===== config.mk =====
export PLATFORM = ihp-sg13g2
export DESIGN_NAME = phy_byte_scheduler
export DESIGN_NICKNAME = d
export VERILOG_FILES = /design/src/rtl/phy_pkg.sv /design/src/rtl/phy_word_ser.sv /design/src/rtl/phy_byte_scheduler.sv
export SDC_FILE = /design/constraint.sdc
export NUM_CORES = 1
export LEC_CHECK = 0
export ABC_CLOCK_PERIOD_IN_PS = 900
export BUFFER_PORTS_ARGS = -buffer_cell sg13g2_buf_2
export CORE_MARGIN = 18
export CORE_UTILIZATION = 45
export DETAILED_ROUTE_END_ITERATION = 10
export HOLD_SLACK_MARGIN = 0.02
export PLACE_DENSITY = 0.74
export SETUP_SLACK_MARGIN = 0.4
export SYNTH_ARGS = -nofsm -noshare
export SYNTH_HDL_FRONTEND = slang
export SYNTH_SLANG_ARGS = --single-unit
export TNS_END_PERCENT = 100

===== constraint.sdc =====
create_clock -name clk_4f -period 0.9 [get_ports clk_4f]
set_input_delay 0 -clock clk_4f [delete_from_list [all_inputs] [get_ports clk_4f]]
set_output_delay 0 -clock clk_4f [all_outputs]
set_load 0.005 [all_outputs]

===== src/rtl/phy_pkg.sv =====
// Shared widths, phase/state/source encodings and the byte-select helper
// for the PHY transmit byte scheduler.
package phy_pkg;
  localparam int WORD_W = 32;
  localparam int BYTE_W = 8;

  typedef logic [1:0] phase_t;
  localparam phase_t PH_B3 = 2'd0;
  localparam phase_t PH_B2 = 2'd1;
  localparam phase_t PH_B1 = 2'd2;
  localparam phase_t PH_B0 = 2'd3;

  typedef enum logic {ST_IDLE = 1'b0, ST_SEND = 1'b1} state_t;
  typedef enum logic {SRC_DAT = 1'b0, SRC_CTL = 1'b1} src_t;

  // Phase 0 drives the MSB byte, phase 3 the LSB byte.
  function automatic logic [BYTE_W-1:0] sel_byte(input logic [WORD_W-1:0] w, input phase_t p);
    case (p)
      PH_B3:   sel_byte = w[31:24];
      PH_B2:   sel_byte = w[23:16];
      PH_B1:   sel_byte = w[15:8];
      default: sel_byte = w[7:0];
    endcase
  endfunction
endpackage


===== src/rtl/phy_word_ser.sv =====
// Word hold register, phase counter and registered byte mux; emits one
// byte per clock MSB-first and clears itself after the last byte.
module phy_word_ser
  import phy_pkg::*;
(
  input  logic              clk_i,
  input  logic              rst_ni,
  input  logic              load_i,
  input  logic [WORD_W-1:0] word_i,
  input  logic              adv_i,
  input  logic              hold_i,
  output logic [BYTE_W-1:0] byte_out_o,
  output logic              byte_valid_o,
  output logic              last_o
);
  logic [WORD_W-1:0] word_q, word_d;
  phase_t            phase_q, phase_d;
  logic [BYTE_W-1:0] byte_q, byte_d;
  logic              valid_q, valid_d;

  always_comb begin
    word_d  = word_q;
    phase_d = phase_q;
    byte_d  = byte_q;
    valid_d = valid_q;
    if (load_i) begin
      word_d  = word_i;
      phase_d = PH_B3;
      byte_d  = sel_byte(word_i, PH_B3);
      valid_d = 1'b1;
    end else if (adv_i && !hold_i) begin
      if (phase_q == PH_B0) begin
        phase_d = PH_B3;
        byte_d  = '0;
        valid_d = 1'b0;
      end else begin
        phase_d = phase_t'(phase_q + 2'd1);
        byte_d  = sel_byte(word_q, phase_t'(phase_q + 2'd1));
      end
    end
  end

  always_ff @(posedge clk_i or negedge rst_ni) begin
    if (!rst_ni) begin
      word_q  <= '0;
      phase_q <= PH_B3;
      byte_q  <= '0;
      valid_q <= 1'b0;
    end else begin
      word_q  <= word_d;
      phase_q <= phase_d;
      byte_q  <= byte_d;
      valid_q <= valid_d;
    end
  end

  assign byte_out_o   = byte_q;
  assign byte_valid_o = valid_q;
  assign last_o       = valid_q && (phase_q == PH_B0);
endmodule


===== src/rtl/phy_byte_scheduler.sv =====
// Arbitrates ordered-set and data words onto the single TX byte lane.
// Define PHY_ARB_RR_EN for round-robin grant instead of ctl-first priority.
module phy_byte_scheduler
  import phy_pkg::*;
(
  input  logic              clk_4f,
  input  logic              reset,
  input  logic [WORD_W-1:0] dat_word,
  input  logic              dat_valid,
  output logic              dat_ready,
  input  logic [WORD_W-1:0] ctl_word,
  input  logic              ctl_valid,
  output logic              ctl_ready,
  input  logic              hold,
  output logic [BYTE_W-1:0] byte_out,
  output logic              byte_valid,
  output logic              byte_ctl,
  output logic              busy
);
  state_t state_q;
  logic   byte_ctl_q;
  logic   ser_last, slot_open, ctl_acc, dat_acc, load;

  assign slot_open = !hold && ((state_q == ST_IDLE) || ser_last);

`ifdef PHY_ARB_RR_EN
  logic rr_q;  // 1: ctl preferred on contention
  assign ctl_ready = slot_open && ctl_valid && (!dat_valid || rr_q);
  assign dat_ready = slot_open && dat_valid && (!ctl_valid || !rr_q);
`else
  assign ctl_ready = slot_open && ctl_valid;
  assign dat_ready = slot_open && dat_valid && !ctl_valid;
`endif

  assign ctl_acc = ctl_ready && ctl_valid;
  assign dat_acc = dat_ready && dat_valid;
  assign load    = ctl_acc || dat_acc;

  always_ff @(posedge clk_4f or negedge reset) begin
    if (!reset) begin
      state_q    <= ST_IDLE;
      byte_ctl_q <= SRC_DAT;
    end else if (load) begin
      state_q    <= ST_SEND;
      byte_ctl_q <= ctl_acc ? SRC_CTL : SRC_DAT;
    end else if (!hold && state_q == ST_SEND && ser_last) begin
      state_q    <= ST_IDLE;
      byte_ctl_q <= SRC_DAT;
    end
  end

`ifdef PHY_ARB_RR_EN
  always_ff @(posedge clk_4f or negedge reset) begin
    if (!reset)    rr_q <= 1'b1;
    else if (load) rr_q <= !ctl_acc;
  end
`endif

  phy_word_ser u_ser (
    .clk_i       (clk_4f),
    .rst_ni      (reset),
    .load_i      (load),
    .word_i      (ctl_acc ? ctl_word : dat_word),
    .adv_i       (state_q == ST_SEND),
    .hold_i      (hold),
    .byte_out_o  (byte_out),
    .byte_valid_o(byte_valid),
    .last_o      (ser_last)
  );

  assign byte_ctl = byte_ctl_q;
  assign busy     = (state_q == ST_SEND);
endmodule


# Yosys cells after proc, flatten, opt, wreduce, memory -nomap -nowiden
# Cells that the tools add are included.
op_classes:
  addsub: 1
  eq_ne: 3
  mux: 15
  bitwise_logic: 1
  n_reduce_logical: 18
ops:
  columns: ["operator", "n"]
  rows:
  - ["$mux 32", 1]
  - ["$mux 8", 3]
  - ["$pmux 8 s3", 1]
  - ["$logic_and 1x1->1", 9]
  - ["$mux 1", 7]
  - ["$mux 2", 3]
  - ["$reduce_bool 2->1", 3]
  - ["$eq 2x2->1 const B", 2]
  - ["$add 2x1->2 const B", 1]
  - ["$eq 2x1->1 const B", 1]
  - ["$logic_not 1->1", 2]
  - ["$logic_not 2->1", 1]
  - ["$logic_or 1x1->1", 2]
  - ["$reduce_and 2->1", 1]
  - ["$not 1->1", 1]
word_totals:
  regBits: 45
  inputBits: 69
  output_inout_bits: 13
  elab_cells: 44

# Depth between registers and ports, before layout
# Gate-level depths: netlist (run 1).
depth:
  ltp_word: 10
  ltp_mapped: 6

# Modules after synthesis
# A second synthesis (run 1) with hierarchy kept.
unflattened:
  cells_unflattened: 196
  area_unflattened_um2: 4140.2
modules_own_cells:
  columns: ["mod", "instances", "cells_per_inst", "area_each_um2", "seq_area_each_um2"]
  rows:
  - ["phy_word_ser", 1, 145, 3169.5, 1714.6]
  - ["phy_byte_scheduler", 1, 51, 970.7, 98.0]

# Worst setup path after synthesis (run 1)
# Ideal clock, no wire load.
synth_timing:
  path_kind: "register to register"
  startpoint: "register u_ser.phase_q[0]"
  endpoint: "register u_ser.byte_q[6] (netlist: u_ser.byte_out_o[6])"
  t_arrival_ps: 857
  required_time_ps: 773
  setup_slack_ps: -84
  path_stages_with_launch: 7
  n_path_buf: 1
  period_less_slack_ps: 984
  path_cell_list: "dfrbpq_1 > nand3_1 > a21oi_2 > buf_8 > nand3b_1 > nand3_1 > a22oi_1"
synth_via:
  elab_chain_cells: 9
synth_rtl:
  columns: ["element", "line", "text"]
  rows:
  - ["from (decl)", "phy_word_ser.sv:17", "phase_t phase_q, phase_d;"]
  - ["from (signal assigned)", "phy_word_ser.sv:51", "phase_q <= phase_d;"]
  - ["branches (longest 9 deep; another with $add 2x1->2)", null, null]
  - ["to (signal assigned)", "phy_word_ser.sv:52", "byte_q <= byte_d;"]
  - ["to (decl)", "phy_word_ser.sv:18", "logic [BYTE_W-1:0] byte_q, byte_d;"]
# Parallel ways; which one is timed is not known. The select of a mux whose other input is x is not followed.
# A chain may end at the register's enable or synchronous reset.

# Worst setup path after layout (run 1)
layout_timing:
  startpoint: "register u_ser.valid_q (netlist: u_ser.byte_valid_o)"
  endpoint: "register u_ser.word_q[13]"
layout_via:
  elab_chain_cells: 7
layout_rtl:
  columns: ["element", "line", "text"]
  rows:
  - ["from (decl)", "phy_word_ser.sv:19", "logic valid_q, valid_d;"]
  - ["from (signal assigned)", "phy_word_ser.sv:53", "valid_q <= valid_d;"]
  - ["$logic_and 1x1->1 *", "phy_word_ser.sv:59", "assign last_o = valid_q && (phase_q == PH_B0);"]
  - ["$logic_or 1x1->1 *", "phy_byte_scheduler.sv:24", "assign slot_open = !hold && ((state_q == ST_IDLE) || ser_last);"]
  - ["$logic_and 1x1->1 *", "phy_byte_scheduler.sv:24", null]
  - ["$logic_and 1x1->1 (2 in a row)", "phy_byte_scheduler.sv:32", "assign dat_ready = slot_open && dat_valid && !ctl_valid;"]
  - ["$logic_and 1x1->1", "phy_byte_scheduler.sv:36", "assign dat_acc = dat_ready && dat_valid;"]
  - ["$logic_or 1x1->1", "phy_byte_scheduler.sv:37", "assign load = ctl_acc || dat_acc;"]
  - ["to (signal assigned)", "phy_word_ser.sv:50", "word_q <= word_d;"]
  - ["to (decl)", "phy_word_ser.sv:16", "logic [WORD_W-1:0] word_q, word_d;"]
# Every way passes the cells marked *; elsewhere a longest branch is shown, timed or not.

==> results_tabular.tex, run 1 <==
\begin{tabular}{lr}
\hline
Metric & Value \\
\hline
\multicolumn{2}{l}{\textbf{Run status}} \\
Outcome & finished with violations \\
Violations in the final reports & setup timing \\
\multicolumn{2}{l}{\textbf{Synthesis}} \\
Seq cells post-synth & 37 \\
Count of cell types in the netlist & 25 \\
Syn Nets & between 300 and 400 \\
Most common flop cell mapped by yosys & dfrbpq\_1 \\
Post-synthesis sequential area ratio & $\sim$48\% \\
Post-Syn Instances & 241 \\
Yosys warning count & 1 \\
Post-synthesis instance area & 0.00379 mm² \\
Synth Area per Inst & 15.7 µm² \\
\multicolumn{2}{l}{\textbf{Clock tree}} \\
Clock buffer depth & 2 \\
H-tree level count & 3 \\
Clock tree sinks & 37 \\
Clock transition time at the flip-flop clock pins of the worst setup and hold paths & 40 ps \\
Clock tree from TritonCTS & built \\
Num CTS Buffers & 9 \\
Skew-Pair Late Insertion Delay & 220 ps \\
CTS root buffer & buf\_4 \\
\multicolumn{2}{l}{\textbf{Pwr}} \\
Leakage power of the design & between 0.15 and 0.2 µW \\
Power density relative to cell area & approximately 1200 mW/mm² \\
Worst IR drop on VDD & $\sim$0.011 V \\
\multicolumn{2}{l}{\textbf{Routing}} \\
Post-DR vias/cell & 5.86 \\
Post-detailed-route wirelength per cell & 25.7 µm \\
Routed wire length & 11200 µm \\
TritonRoute pass-1 iters & 4 \\
Metal4 routed wirelength & 649 µm \\
ANT nets after route & 0 \\
Number of vias after detailed routing & around 2600 \\
Residual DRC & 0 \\
Routed Metal2 length & 5690 µm \\
Initial drt markers & 193 \\
Metal3 wire len & 4860 µm \\
\multicolumn{2}{l}{\textbf{STA}} \\
Pins over their fanout limit & 0 \\
Final worst path period need & 1070 ps \\
Clock skew & 4.04 ps \\
Achievable clock frequency & 930 MHz \\
Crit path setup slack, layout & -175 ps \\
Number of failing hold endpoints at the final stage & 0 \\
Normalized max-slew margin & 90.8\% \\
Final worst path period share & 119\% \\
RSZ-0062 raised after global routing & true \\
Least-Margin Pin Slew & 231 ps \\
Worst hold slack across all endpoints & approximately 19 ps \\
Pins over their slew limit & 0 \\
Final setup vio count & 38 \\
\multicolumn{2}{l}{\textbf{Worst setup path}} \\
Crit-path most repeated cell & buf\_8 \\
Number of buffers and inverters on the critical path & 4 \\
Type of the worst setup path & flop to flop \\
Critical Path AT & between 1000 and 1500 ps \\
Worst r2r src & u\_ser.byte\_valid\_o \\
Worst Setup EP & u\_ser.word\_q[13] \\
Slowest-stage cell, CP & dfrbpq\_1 \\
Register-to-register setup slack & -170 ps \\
Worst-path maximum fanout & 5 \\
Worst-path cell chain & nand3\_1 -> buf\_2 -> a21o\_1 -> buf\_1 -> buf\_8 -> buf\_8 -> o21ai\_1 \\
Cell family with the largest share of critical-path delay & buffers and inverters \\
Kind of end point of the critical path & flop \\
Number of cells on the critical path & 7 \\
Logic depth of the worst register-to-register path & 7 \\
Crit. Startpoint & u\_ser.byte\_valid\_o \\
Worst setup SP type & flop \\
Longest individual stage delay on the worst path & 200 ps \\
Worst endpoint required time & approximately 990 ps \\
Reg2reg end & u\_ser.word\_q[13] \\
\multicolumn{2}{l}{\textbf{Die}} \\
Die extent in x & 128 µm \\
Die height & 128 µm \\
Core area & just over 0.008 mm² \\
Placement Rows & 24 \\
Number of top-level pins & 82 \\
N\_taps & 0 \\
Initial standard-cell utilization of the core & 45.8\% \\
Die Area & 0.0163 mm² \\
\multicolumn{2}{l}{\textbf{Placed design}} \\
DP HPWL & around 7400 µm \\
RD Place Congestion & between 0.5 and 0.6 \\
Port Buf Inserts & 81 \\
Placement-stage worst setup slack & -93.4 ps \\
\multicolumn{2}{l}{\textbf{Layout}} \\
Area growth syn-to-layout & 59.2\% \\
Post-layout net count & 504 \\
Share of post-route cells with drive strength above 1 & 30.7\% \\
Antenna diode count & 0 \\
\multicolumn{2}{l}{\textbf{Global route}} \\
Pin count of the biggest net entering global routing & 9 \\
Initial antenna violation count & 0 \\
Global-route usage over all layers & 9.12\% \\
First-pass GRT wire length & 16000 µm \\
Total overflow reported by the global router & 0 \\
Via count of the first global-routing pass & 2448 \\
\multicolumn{2}{l}{\textbf{Run}} \\
Max-cap viol count & 0 \\
\multicolumn{2}{l}{\textbf{Hold path}} \\
Type of the most critical hold path & primary input to flop \\
\hline
\end{tabular}
==> stage by stage <==
| step | utilization, % | setup TNS [ps] | area (µm²) | total power (µW) | instances |
|---|---|---|---|---|---|
| after floorplan | - | -1610 | 3840 | 4910 | 241 |
| after global placement | 57.7 | -1580 | 4770 | 5680 | 348 |
| after detailed placement | 57.7 | -1940 | 4770 | 5740 | 348 |
| after CTS | 69.9 | -2560 | 5790 | 6820 | 416 |
| after global routing | 72.9 | -7450 | 6030 | 7560 | 436 |
| final | 72.9 | -4960 | 6030 | 7180 | 436 |
==> sequential cells by signal, summed over array words and instances, names as in the netlist <==
name                count
u_ser.phase_q           2
u_ser.word_q           24
u_ser.byte_out_o        8
u_ser.byte_valid_o      1
byte_ctl                1
busy                    1
==> worst register-to-register path, delay by kind of cell, from the launching register on <==
family                 cells  stage delay, ps
and+or+nand+nor            1             130
AOI/OAI and AO/OA          2             230
DFF                        1             200
buffers and inverters      4             380
==> cell usage after synthesis, drive strengths merged (8+ instances only) <==
| cell type | count | area, µm² |
|---|---|---|
| nand2 | 23 | 171 |
| or2 | 16 | 145 |
| mux2 | 8 | 145 |
| nor2 | 10 | 79.8 |
| nor2b | 11 | 99.8 |
| inv | 17 | 92.5 |
| buf | 15 | 143 |
| a22oi | 34 | 369 |
| nand3 | 9 | 81.6 |
| o21ai | 36 | 327 |
| dfrbpq | 37 | 1810 |
| nand3b | 8 | 102 |
==> where the power goes <==
group	internal (µW)	switching, µW
combinational	1590	1230
sequential	3300	302
clock	376	386
==> per-layer routing <==
metal	GRT usage, %	vias to the layer above	share of wire (%)
Metal5	0	-	0
Metal4	0	0	5.8
Metal3	13.8	102	43
Metal2	24.0	1171	51
Metal1	-	1281	-
==> worst min-delay path by stage <==
stage,from,to,slack [ps],cells after the start
finish,dat_word[18],u_ser.word_q[18],20,3
global route,dat_word[10],u_ser.word_q[10],3,3
CTS,dat_word[15],u_ser.word_q[15],-2,3
detailed placement,ctl_word[10],u_ser.word_q[10],180,3
global placement,ctl_word[2],u_ser.word_q[2],180,3
floorplan,reset,busy,100,0
==> cells in the final DEF (no fill, tap or decap), drive strengths merged, types with 8 or more instances in the layout <==
| cell | synthesis | layout |
|---|---|---|
| nand2 | 23 | 23 |
| mux2 | 8 | 8 |
| nor2 | 10 | 10 |
| or2 | 16 | 16 |
| nand3b | 8 | 8 |
| a22oi | 34 | 34 |
| inv | 17 | 20 |
| nand3 | 9 | 9 |
| dlygate4sd3 | 0 | 43 |
| nor2b | 11 | 11 |
| buf | 15 | 164 |
| dfrbpq | 37 | 37 |
| o21ai | 36 | 36 |
==> logic make-up after synthesis <==
group,after synthesis,share of synthesized area [%]
and+or+nand+nor,82,19.3
AOI/OAI and AO/OA,80,22.1
DFF,37,47.9
buffers and inverters,32,6.23
muxes,8,3.83
xor gates and xnor gates,2,0.767
==> area by class of cell <==
class | instances | area, µm²
clock buffers | 9 | 131
clock inverters | 3 | 16.3
fillers | 361 | 2240
flip-flops and latches | 37 | 1820
inverters | 17 | 92.5
multi-input cells | 172 | 1780
repair buffers | 198 | 2190
==> repair_timing <==
action / in CTS / in global routing
endpoints found under the hold margin: 25 / 6
setup buffers: 14 / 19
resized for setup: 14 / 12
setup endpoints to repair: 50 / 50
hold buffers: 42 / 1
pin swaps: 8 / 24
(Power assumes the default switching activity.)
==> run 2: changes to the inputs <==
--- a/config.mk
+++ b/config.mk
@@ -7,6 +7,7 @@
 export LEC_CHECK = 0
 export ABC_CLOCK_PERIOD_IN_PS = 900
 export BUFFER_PORTS_ARGS = -buffer_cell sg13g2_buf_2
+export CORE_ASPECT_RATIO = 1.5
 export CORE_MARGIN = 18
 export CORE_UTILIZATION = 45
 export DETAILED_ROUTE_END_ITERATION = 10
==> run 2 against run 1 <==
  * The run ends with hold timing, setup timing unresolved
  * Global-route usage down 0.17 points
  * Sequential cell count unchanged
  * Final area is 1.7% lower
  * Fmax is 3.1% higher
  * Clock skew rose by 2.7 ps
  * Critical endpoint is now u_ser.phase_q[1]
  * Worst hold slack got worse by 32 ps
  * Critical path depth fell by 1
  * Worst setup slack better by 32 ps
  * Sequential share of layout area increased by 0.52 points
  * Wire length down 6.5%
  * Via count is 6.3% lower
==> results_tabular.tex, run 2 (synthesis results as in run 1) <==
\begin{tabular}{lr}
\hline
Metric & Value \\
\hline
\multicolumn{2}{l}{\textbf{Run status}} \\
Outcome & finished with violations \\
Violations in the final reports & hold timing, setup timing \\
\multicolumn{2}{l}{\textbf{Global route}} \\
First-pass GRT wire length & 15900 µm \\
Global-route usage over all layers & 8.96\% \\
Total overflow reported by the global router & 0 \\
Initial antenna violation count & 0 \\
Via count of the first global-routing pass & 2453 \\
Pin count of the biggest net entering global routing & 9 \\
\multicolumn{2}{l}{\textbf{Worst setup path}} \\
Worst-path cell chain & buf\_1 -> nor2b\_1 -> buf\_1 -> nand2\_1 -> xnor2\_1 -> and2\_1 \\
Crit. Startpoint & busy \\
Worst r2r src & busy \\
Critical Path AT & 1150 ps \\
Longest individual stage delay on the worst path & 230 ps \\
Cell family with the largest share of critical-path delay & simple AND/OR/NAND/NOR gates \\
Type of the worst setup path & flop to flop \\
Worst setup SP type & flop \\
Register-to-register setup slack & -140 ps \\
Slowest-stage cell, CP & dfrbpq\_2 \\
Crit-path most repeated cell & buf\_1 \\
Kind of end point of the critical path & flop \\
Number of buffers and inverters on the critical path & 2 \\
Worst endpoint required time & 1010 ps \\
Worst-path maximum fanout & 6 \\
\multicolumn{2}{l}{\textbf{Routing}} \\
Routed Metal2 length & 6090 µm \\
Residual DRC & 0 \\
Post-DR vias/cell & roughly 5.6 \\
Post-detailed-route wirelength per cell & 24.6 µm \\
Metal3 wire len & 3990 µm \\
Metal4 routed wirelength & 384 µm \\
Initial drt markers & 164 \\
Number of vias after detailed routing & about 2400 \\
ANT nets after route & 0 \\
TritonRoute pass-1 iters & 4 \\
Routed wire length & 10500 µm \\
\multicolumn{2}{l}{\textbf{Clock tree}} \\
Num CTS Buffers & 9 \\
Clock tree sinks & 37 \\
Skew-Pair Late Insertion Delay & 230 ps \\
Clock transition time at the flip-flop clock pins of the worst setup and hold paths & 40 ps \\
Clock tree from TritonCTS & built \\
Clock buffer depth & 2 \\
CTS hold repair buffers & 43 \\
H-tree level count & 3 \\
CTS root buffer & buf\_4 \\
\multicolumn{2}{l}{\textbf{STA}} \\
Crit path setup slack, layout & -143 ps \\
Final worst path period need & 1040 ps \\
Pins over their slew limit & 0 \\
Achievable clock frequency & $\sim$960 MHz \\
Number of failing hold endpoints at the final stage & 1 \\
Setup TNS & -3500 ps \\
Final worst path period share & 116\% \\
Pins over their fanout limit & 0 \\
Final setup vio count & 38 \\
Normalized max-slew margin & 89.0\% \\
Clock skew & 6.79 ps \\
Worst hold slack across all endpoints & -13.5 ps \\
RSZ-0062 raised after global routing & true \\
Least-Margin Pin Slew & approximately 280 ps \\
\multicolumn{2}{l}{\textbf{Pwr}} \\
Post-route total power & 7070 µW \\
Power density relative to cell area & 1190 mW/mm² \\
Internal power consumption & 5220 µW \\
Net Switching & 1840 µW \\
Relative contribution of combinational cells to total power & between 30 and 40\% \\
Clock power share & 11.6\% \\
Worst IR drop on VDD & roughly 0.0084 V \\
Leakage power of the design & approximately 0.19 µW \\
Switching share of total power & a little over a quarter \\
Sequential share of power & between 50 and 60\% \\
\multicolumn{2}{l}{\textbf{Hold path}} \\
Hold\_sp & ctl\_word[2] \\
Type of the most critical hold path & primary input to flop \\
\multicolumn{2}{l}{\textbf{Placed design}} \\
DP HPWL & 7280 µm \\
Port Buf Inserts & 81 \\
Area after detailed placement & 0.00480 mm² \\
RD Place Congestion & $\sim$0.54 \\
\multicolumn{2}{l}{\textbf{Layout}} \\
Top register by number of flip-flops & u\_ser.word\_q \\
Antenna diode count & 0 \\
Register cell area after layout & between 0.0015 and 0.002 mm² \\
Post-layout net count & 489 \\
Most frequent standard cell in the layout excluding fill and tap cells & buf\_2 \\
Max FFs per register & 24 \\
Area growth syn-to-layout & 56.6\% \\
Most used cells in the layout excluding fill and tap cells & buf\_2, dlygate4sd3\_1, buf\_1, o21ai\_1, a22oi\_1 \\
Fin util & 72.7\% \\
FILL cells & 378 \\
Area occupied by multi-input gates & 0.00181 mm² \\
Share of post-route cells with drive strength above 1 & 32.7\% \\
Post-route cell area & between 0.005 and 0.006 mm² \\
\multicolumn{2}{l}{\textbf{Die}} \\
Die extent in x & 111 µm \\
Placement Rows & 29 \\
Die height & about 150 µm \\
Core area & 0.00816 mm² \\
Number of top-level pins & 82 \\
Die Area & approximately 0.016 mm² \\
Initial standard-cell utilization of the core & 46.5\% \\
N\_taps & 0 \\
\multicolumn{2}{l}{\textbf{Run}} \\
Max-cap viol count & 0 \\
\hline
\end{tabular}
[run 2: area by class of cell]
type                    instances  share of cell area, %
clock inverters                 3                  0.275
inverters                      17                   1.56
clock buffers                  13                   2.69
multi-input cells             172                   30.4
flip-flops and latches         37                   30.7
repair buffers                183                   34.4
[run 2: metal layers]
| metal | share of wire (%) | GRT usage (%) |
|---|---|---|
| Metal5 | 0 | 0 |
| Metal4 | 3.7 | 0 |
| Metal3 | 38 | 11.8 |
| Metal2 | 58 | 26.0 |
[run 2: through the flow]
step                      setup WS, ps  instances
after floorplan                  -62.3        241
after global placement           -55.5        349
after detailed placement          -104        349
after CTS                         -119        424
after global routing              -208        425
final                             -143        425
[run 2: timing repair]
item | CTS | global route
hold endpoints to repair | 25 | 4
setup buffers | 16 | 1
setup endpoints to repair | 50 | 50
pin swaps | 6 | 6
gates resized for setup | 11 | 11
[run 2: worst register-to-register path, stage by stage (launching register included)]
cell	delay (ps)
dfrbpq_2	230
buf_1	100
nor2b_1	170
buf_1	140
nand2_1	90
xnor2_1	100
and2_1	110
[run 2: power by group through the flow]
| stage | Combinational [µW] | Clock [µW] | Sequential [µW] |
|---|---|---|---|
| floorplan | 1380 | 0 | 3540 |
| global placement | 2130 | 0 | 3570 |
| detailed placement | 2190 | 0 | 3590 |
| CTS | 2560 | 842 | 3560 |
| global route | 2940 | 906 | 3640 |
| finish | 2660 | 818 | 3590 |
[run 2: path summary, 6_finish.rpt]
kind / to / cells past startpoint
max reg2reg: u_ser.phase_q[1] / 6
max in group asynchronous: u_ser.word_q[11] / 2
min reg2reg: u_ser.word_q[13] / 2
min in group asynchronous: u_ser.word_q[6] / 2
max: u_ser.phase_q[1] / 6
min: u_ser.word_q[2] / 3
==> run 3: changes to the inputs <==
--- a/config.mk
+++ b/config.mk
@@ -9,10 +9,11 @@
 export BUFFER_PORTS_ARGS = -buffer_cell sg13g2_buf_2
 export CORE_ASPECT_RATIO = 1.5
 export CORE_MARGIN = 18
-export CORE_UTILIZATION = 45
+export CORE_UTILIZATION = 47
+export CTS_BUF_LIST = sg13g2_buf_4 sg13g2_buf_8
 export DETAILED_ROUTE_END_ITERATION = 10
 export HOLD_SLACK_MARGIN = 0.02
-export PLACE_DENSITY = 0.74
+export PLACE_DENSITY = 0.77
 export SETUP_SLACK_MARGIN = 0.4
 export SYNTH_ARGS = -nofsm -noshare
 export SYNTH_HDL_FRONTEND = slang
==> run 3 against run 2 <==
  * The flow still finishes with violations (hold timing, setup timing)
  * Die area decreased by 3.1%
  * Combinational power rose by 15%
  * Clock-buffer cell count fell by 4
  * Register-to-register slack got worse by 30 ps
  * Cell count down 1.6%
  * Critical path depth increased by 1
  * Non-clock buffer count is 3 lower
  * Global-route usage is 0.50 points higher
  * Wire length up 7.2%
  * Largest power group unchanged
==> results_tabular.tex, run 3 (synthesis results as in run 1) <==
\begin{tabular}{lr}
\hline
Metric & Value \\
\hline
\multicolumn{2}{l}{\textbf{Worst setup path}} \\
Cell family with the largest share of critical-path delay & buffers and inverters \\
Worst r2r src & u\_ser.phase\_q[0] \\
Register-to-register setup slack & -180 ps \\
Worst endpoint required time & 1000 ps \\
Worst-path maximum fanout & 6 \\
Worst setup SP type & flop \\
Critical Path AT & 1180 ps \\
Kind of end point of the critical path & flop \\
Type of the worst setup path & flop to flop \\
Slowest-stage cell, CP & dfrbpq\_2 \\
Crit-path most repeated cell & a22oi\_1 \\
Number of buffers and inverters on the critical path & 3 \\
Logic depth of the worst register-to-register path & 7 \\
Longest individual stage delay on the worst path & 190 ps \\
Worst-path cell chain & buf\_2 -> buf\_8 -> buf\_16 -> mux2\_1 -> a22oi\_1 -> or2\_1 -> a22oi\_1 \\
Reg2reg end & u\_ser.byte\_out\_o[5] \\
\multicolumn{2}{l}{\textbf{STA}} \\
Pins over their slew limit & 0 \\
Final setup vio count & 39 \\
Final worst path period need & $\sim$1100 ps \\
Crit path setup slack, layout & -177 ps \\
Clock skew & approximately 2.7 ps \\
Pins over their fanout limit & 0 \\
Normalized max-slew margin & 89.2\% \\
Number of failing hold endpoints at the final stage & 2 \\
RSZ-0062 raised after global routing & true \\
Worst hold slack across all endpoints & -15.3 ps \\
Achievable clock frequency & 929 MHz \\
Setup TNS & -4670 ps \\
Final worst path period share & 120\% \\
Least-Margin Pin Slew & 271 ps \\
\multicolumn{2}{l}{\textbf{Clock tree}} \\
Skew-Pair Late Insertion Delay & 230 ps \\
Num CTS Buffers & 9 \\
CTS hold repair buffers & 39 \\
Clock buffer depth & 2 \\
Clock tree from TritonCTS & built \\
CTS root buffer & buf\_4 \\
Clock tree sinks & 37 \\
H-tree level count & 3 \\
Clock transition time at the flip-flop clock pins of the worst setup and hold paths & 40 ps \\
\multicolumn{2}{l}{\textbf{Die}} \\
N\_taps & 0 \\
Number of top-level pins & 82 \\
Placement Rows & 28 \\
Die Area & 0.0160 mm² \\
Die height & 146 µm \\
Core area & 0.00772 mm² \\
Initial standard-cell utilization of the core & 49.1\% \\
Die extent in x & 109 µm \\
\multicolumn{2}{l}{\textbf{Layout}} \\
Post-layout net count & 486 \\
Area growth syn-to-layout & 59.2\% \\
Top register by number of flip-flops & u\_ser.word\_q \\
Antenna diode count & 0 \\
Max FFs per register & 24 \\
Most used cells in the layout excluding fill and tap cells & buf\_2, dlygate4sd3\_1, o21ai\_1, a22oi\_1, dfrbpq\_1 \\
Most frequent standard cell in the layout excluding fill and tap cells & buf\_2 \\
Share of post-route cells with drive strength above 1 & 34.2\% \\
\multicolumn{2}{l}{\textbf{Pwr}} \\
Net Switching & slightly below 2000 µW \\
Clock power share & just over 10\% \\
Internal power consumption & 5410 µW \\
Power density relative to cell area & roughly 1200 mW/mm² \\
Post-route total power & 7390 µW \\
Sequential share of power & about half \\
Switching share of total power & 26.8\% \\
Worst IR drop on VDD & 0.0197 V \\
Relative contribution of combinational cells to total power & 41.2\% \\
Leakage power of the design & 0.164 µW \\
\multicolumn{2}{l}{\textbf{Global route}} \\
Via count of the first global-routing pass & 2419 \\
Initial antenna violation count & 0 \\
Pin count of the biggest net entering global routing & 9 \\
Global-route usage over all layers & 9.46\% \\
First-pass GRT wire length & roughly 16000 µm \\
Total overflow reported by the global router & 0 \\
\multicolumn{2}{l}{\textbf{Placed design}} \\
DP HPWL & around 7400 µm \\
Port Buf Inserts & 81 \\
Placement-stage worst setup slack & -123 ps \\
RD Place Congestion & $\sim$0.52 \\
\multicolumn{2}{l}{\textbf{Routing}} \\
Number of vias after detailed routing & 2489 \\
Routed wire length & 11200 µm \\
Post-DR vias/cell & 5.95 \\
Post-detailed-route wirelength per cell & 26.8 µm \\
Initial drt markers & 307 \\
Residual DRC & 0 \\
TritonRoute pass-1 iters & 4 \\
ANT nets after route & 0 \\
\multicolumn{2}{l}{\textbf{Hold path}} \\
Worst hold stages & 3 \\
Type of the most critical hold path & primary input to flop \\
Hold\_sp & ctl\_word[15] \\
Endpoint of the worst hold-timing path & u\_ser.word\_q[15] \\
\multicolumn{2}{l}{\textbf{Run status}} \\
Violations in the final reports & hold timing, setup timing \\
Outcome & finished with violations \\
\multicolumn{2}{l}{\textbf{Run}} \\
Max-cap viol count & 0 \\
\hline
\end{tabular}
## run 3: cell types whose count changed in the layout (fill, tap and decap cells not counted)
cell           previous run  this run
buf_16                    0         4
nand2_2                  18        14
buf_2                    92        94
buf_1                    41        29
dfrbpq_1                 33        34
nand2_1                   5         9
buf_8                     8        11
dlygate4sd3_1            43        39
dfrbpq_2                  4         3
## run 3: how the worst max path moves through the flow
stage                       startpoint                   to  slack (ps)  depth (start not counted)
finish                u_ser.phase_q[0]  u_ser.byte_out_o[5]        -180                          7
detailed placement    u_ser.phase_q[0]  u_ser.byte_out_o[4]        -120                          6
global placement      u_ser.phase_q[0]  u_ser.byte_out_o[4]        -100                          6
floorplan           u_ser.byte_valid_o  u_ser.byte_out_o[6]         -60                          6
CTS                 u_ser.byte_valid_o      u_ser.word_q[3]         -90                          7
global route          u_ser.phase_q[0]  u_ser.byte_out_o[5]        -230                          7
## run 3: power by group through the flow
stage	sequential [µW]	clock (µW)	combinational (µW)
finish	3580	759	3050
global route	3640	840	3280
CTS	3570	768	2760
detailed placement	3600	0	2130
global placement	3580	0	2080
floorplan	3540	0	1380
## run 3: final cells by class
class | instances | area (µm²)
fillers | 328 | 1690
clock buffers | 9 | 131
multi-input cells | 172 | 1790
flip-flops and latches | 37 | 1820
inverters | 17 | 92.5
repair buffers | 180 | 2180
clock inverters | 3 | 16.3
## run 3: worst reg2reg max path: stages, from the launching register on
cell and delay, ps:
dfrbpq_2 190, buf_2 80, buf_8 90, buf_16 80, mux2_1 180, a22oi_1 160
or2_1 120, a22oi_1 50
## run 3: routing by layer
metal	routed length (µm)	GRT usage, %
Metal2	6020	27.6
Metal3	4030	11.7
Metal5	29	0
Metal4	1140	0.810
## run 3: what timing repair did
action | CTS | global route
endpoints found under the setup margin | 47 | 50
gates resized for setup | 28 | 12
pin swaps | 27 | 23
setup buffers | 14 | 4
gates cloned | 0 | 0
endpoints found under the hold margin | 24 | 6
## run 3: metrics by stage
step | std cells | area, µm² | util, %
5_1_grt | 418 | 6030 | 78.1
3_5_place_dp | 349 | 4780 | 61.9
6_report | 418 | 6030 | 78.1
2_1_floorplan | 241 | 3840 | -
3_3_place_gp | 349 | 4780 | 61.9
4_1_cts | 414 | 5890 | 76.3
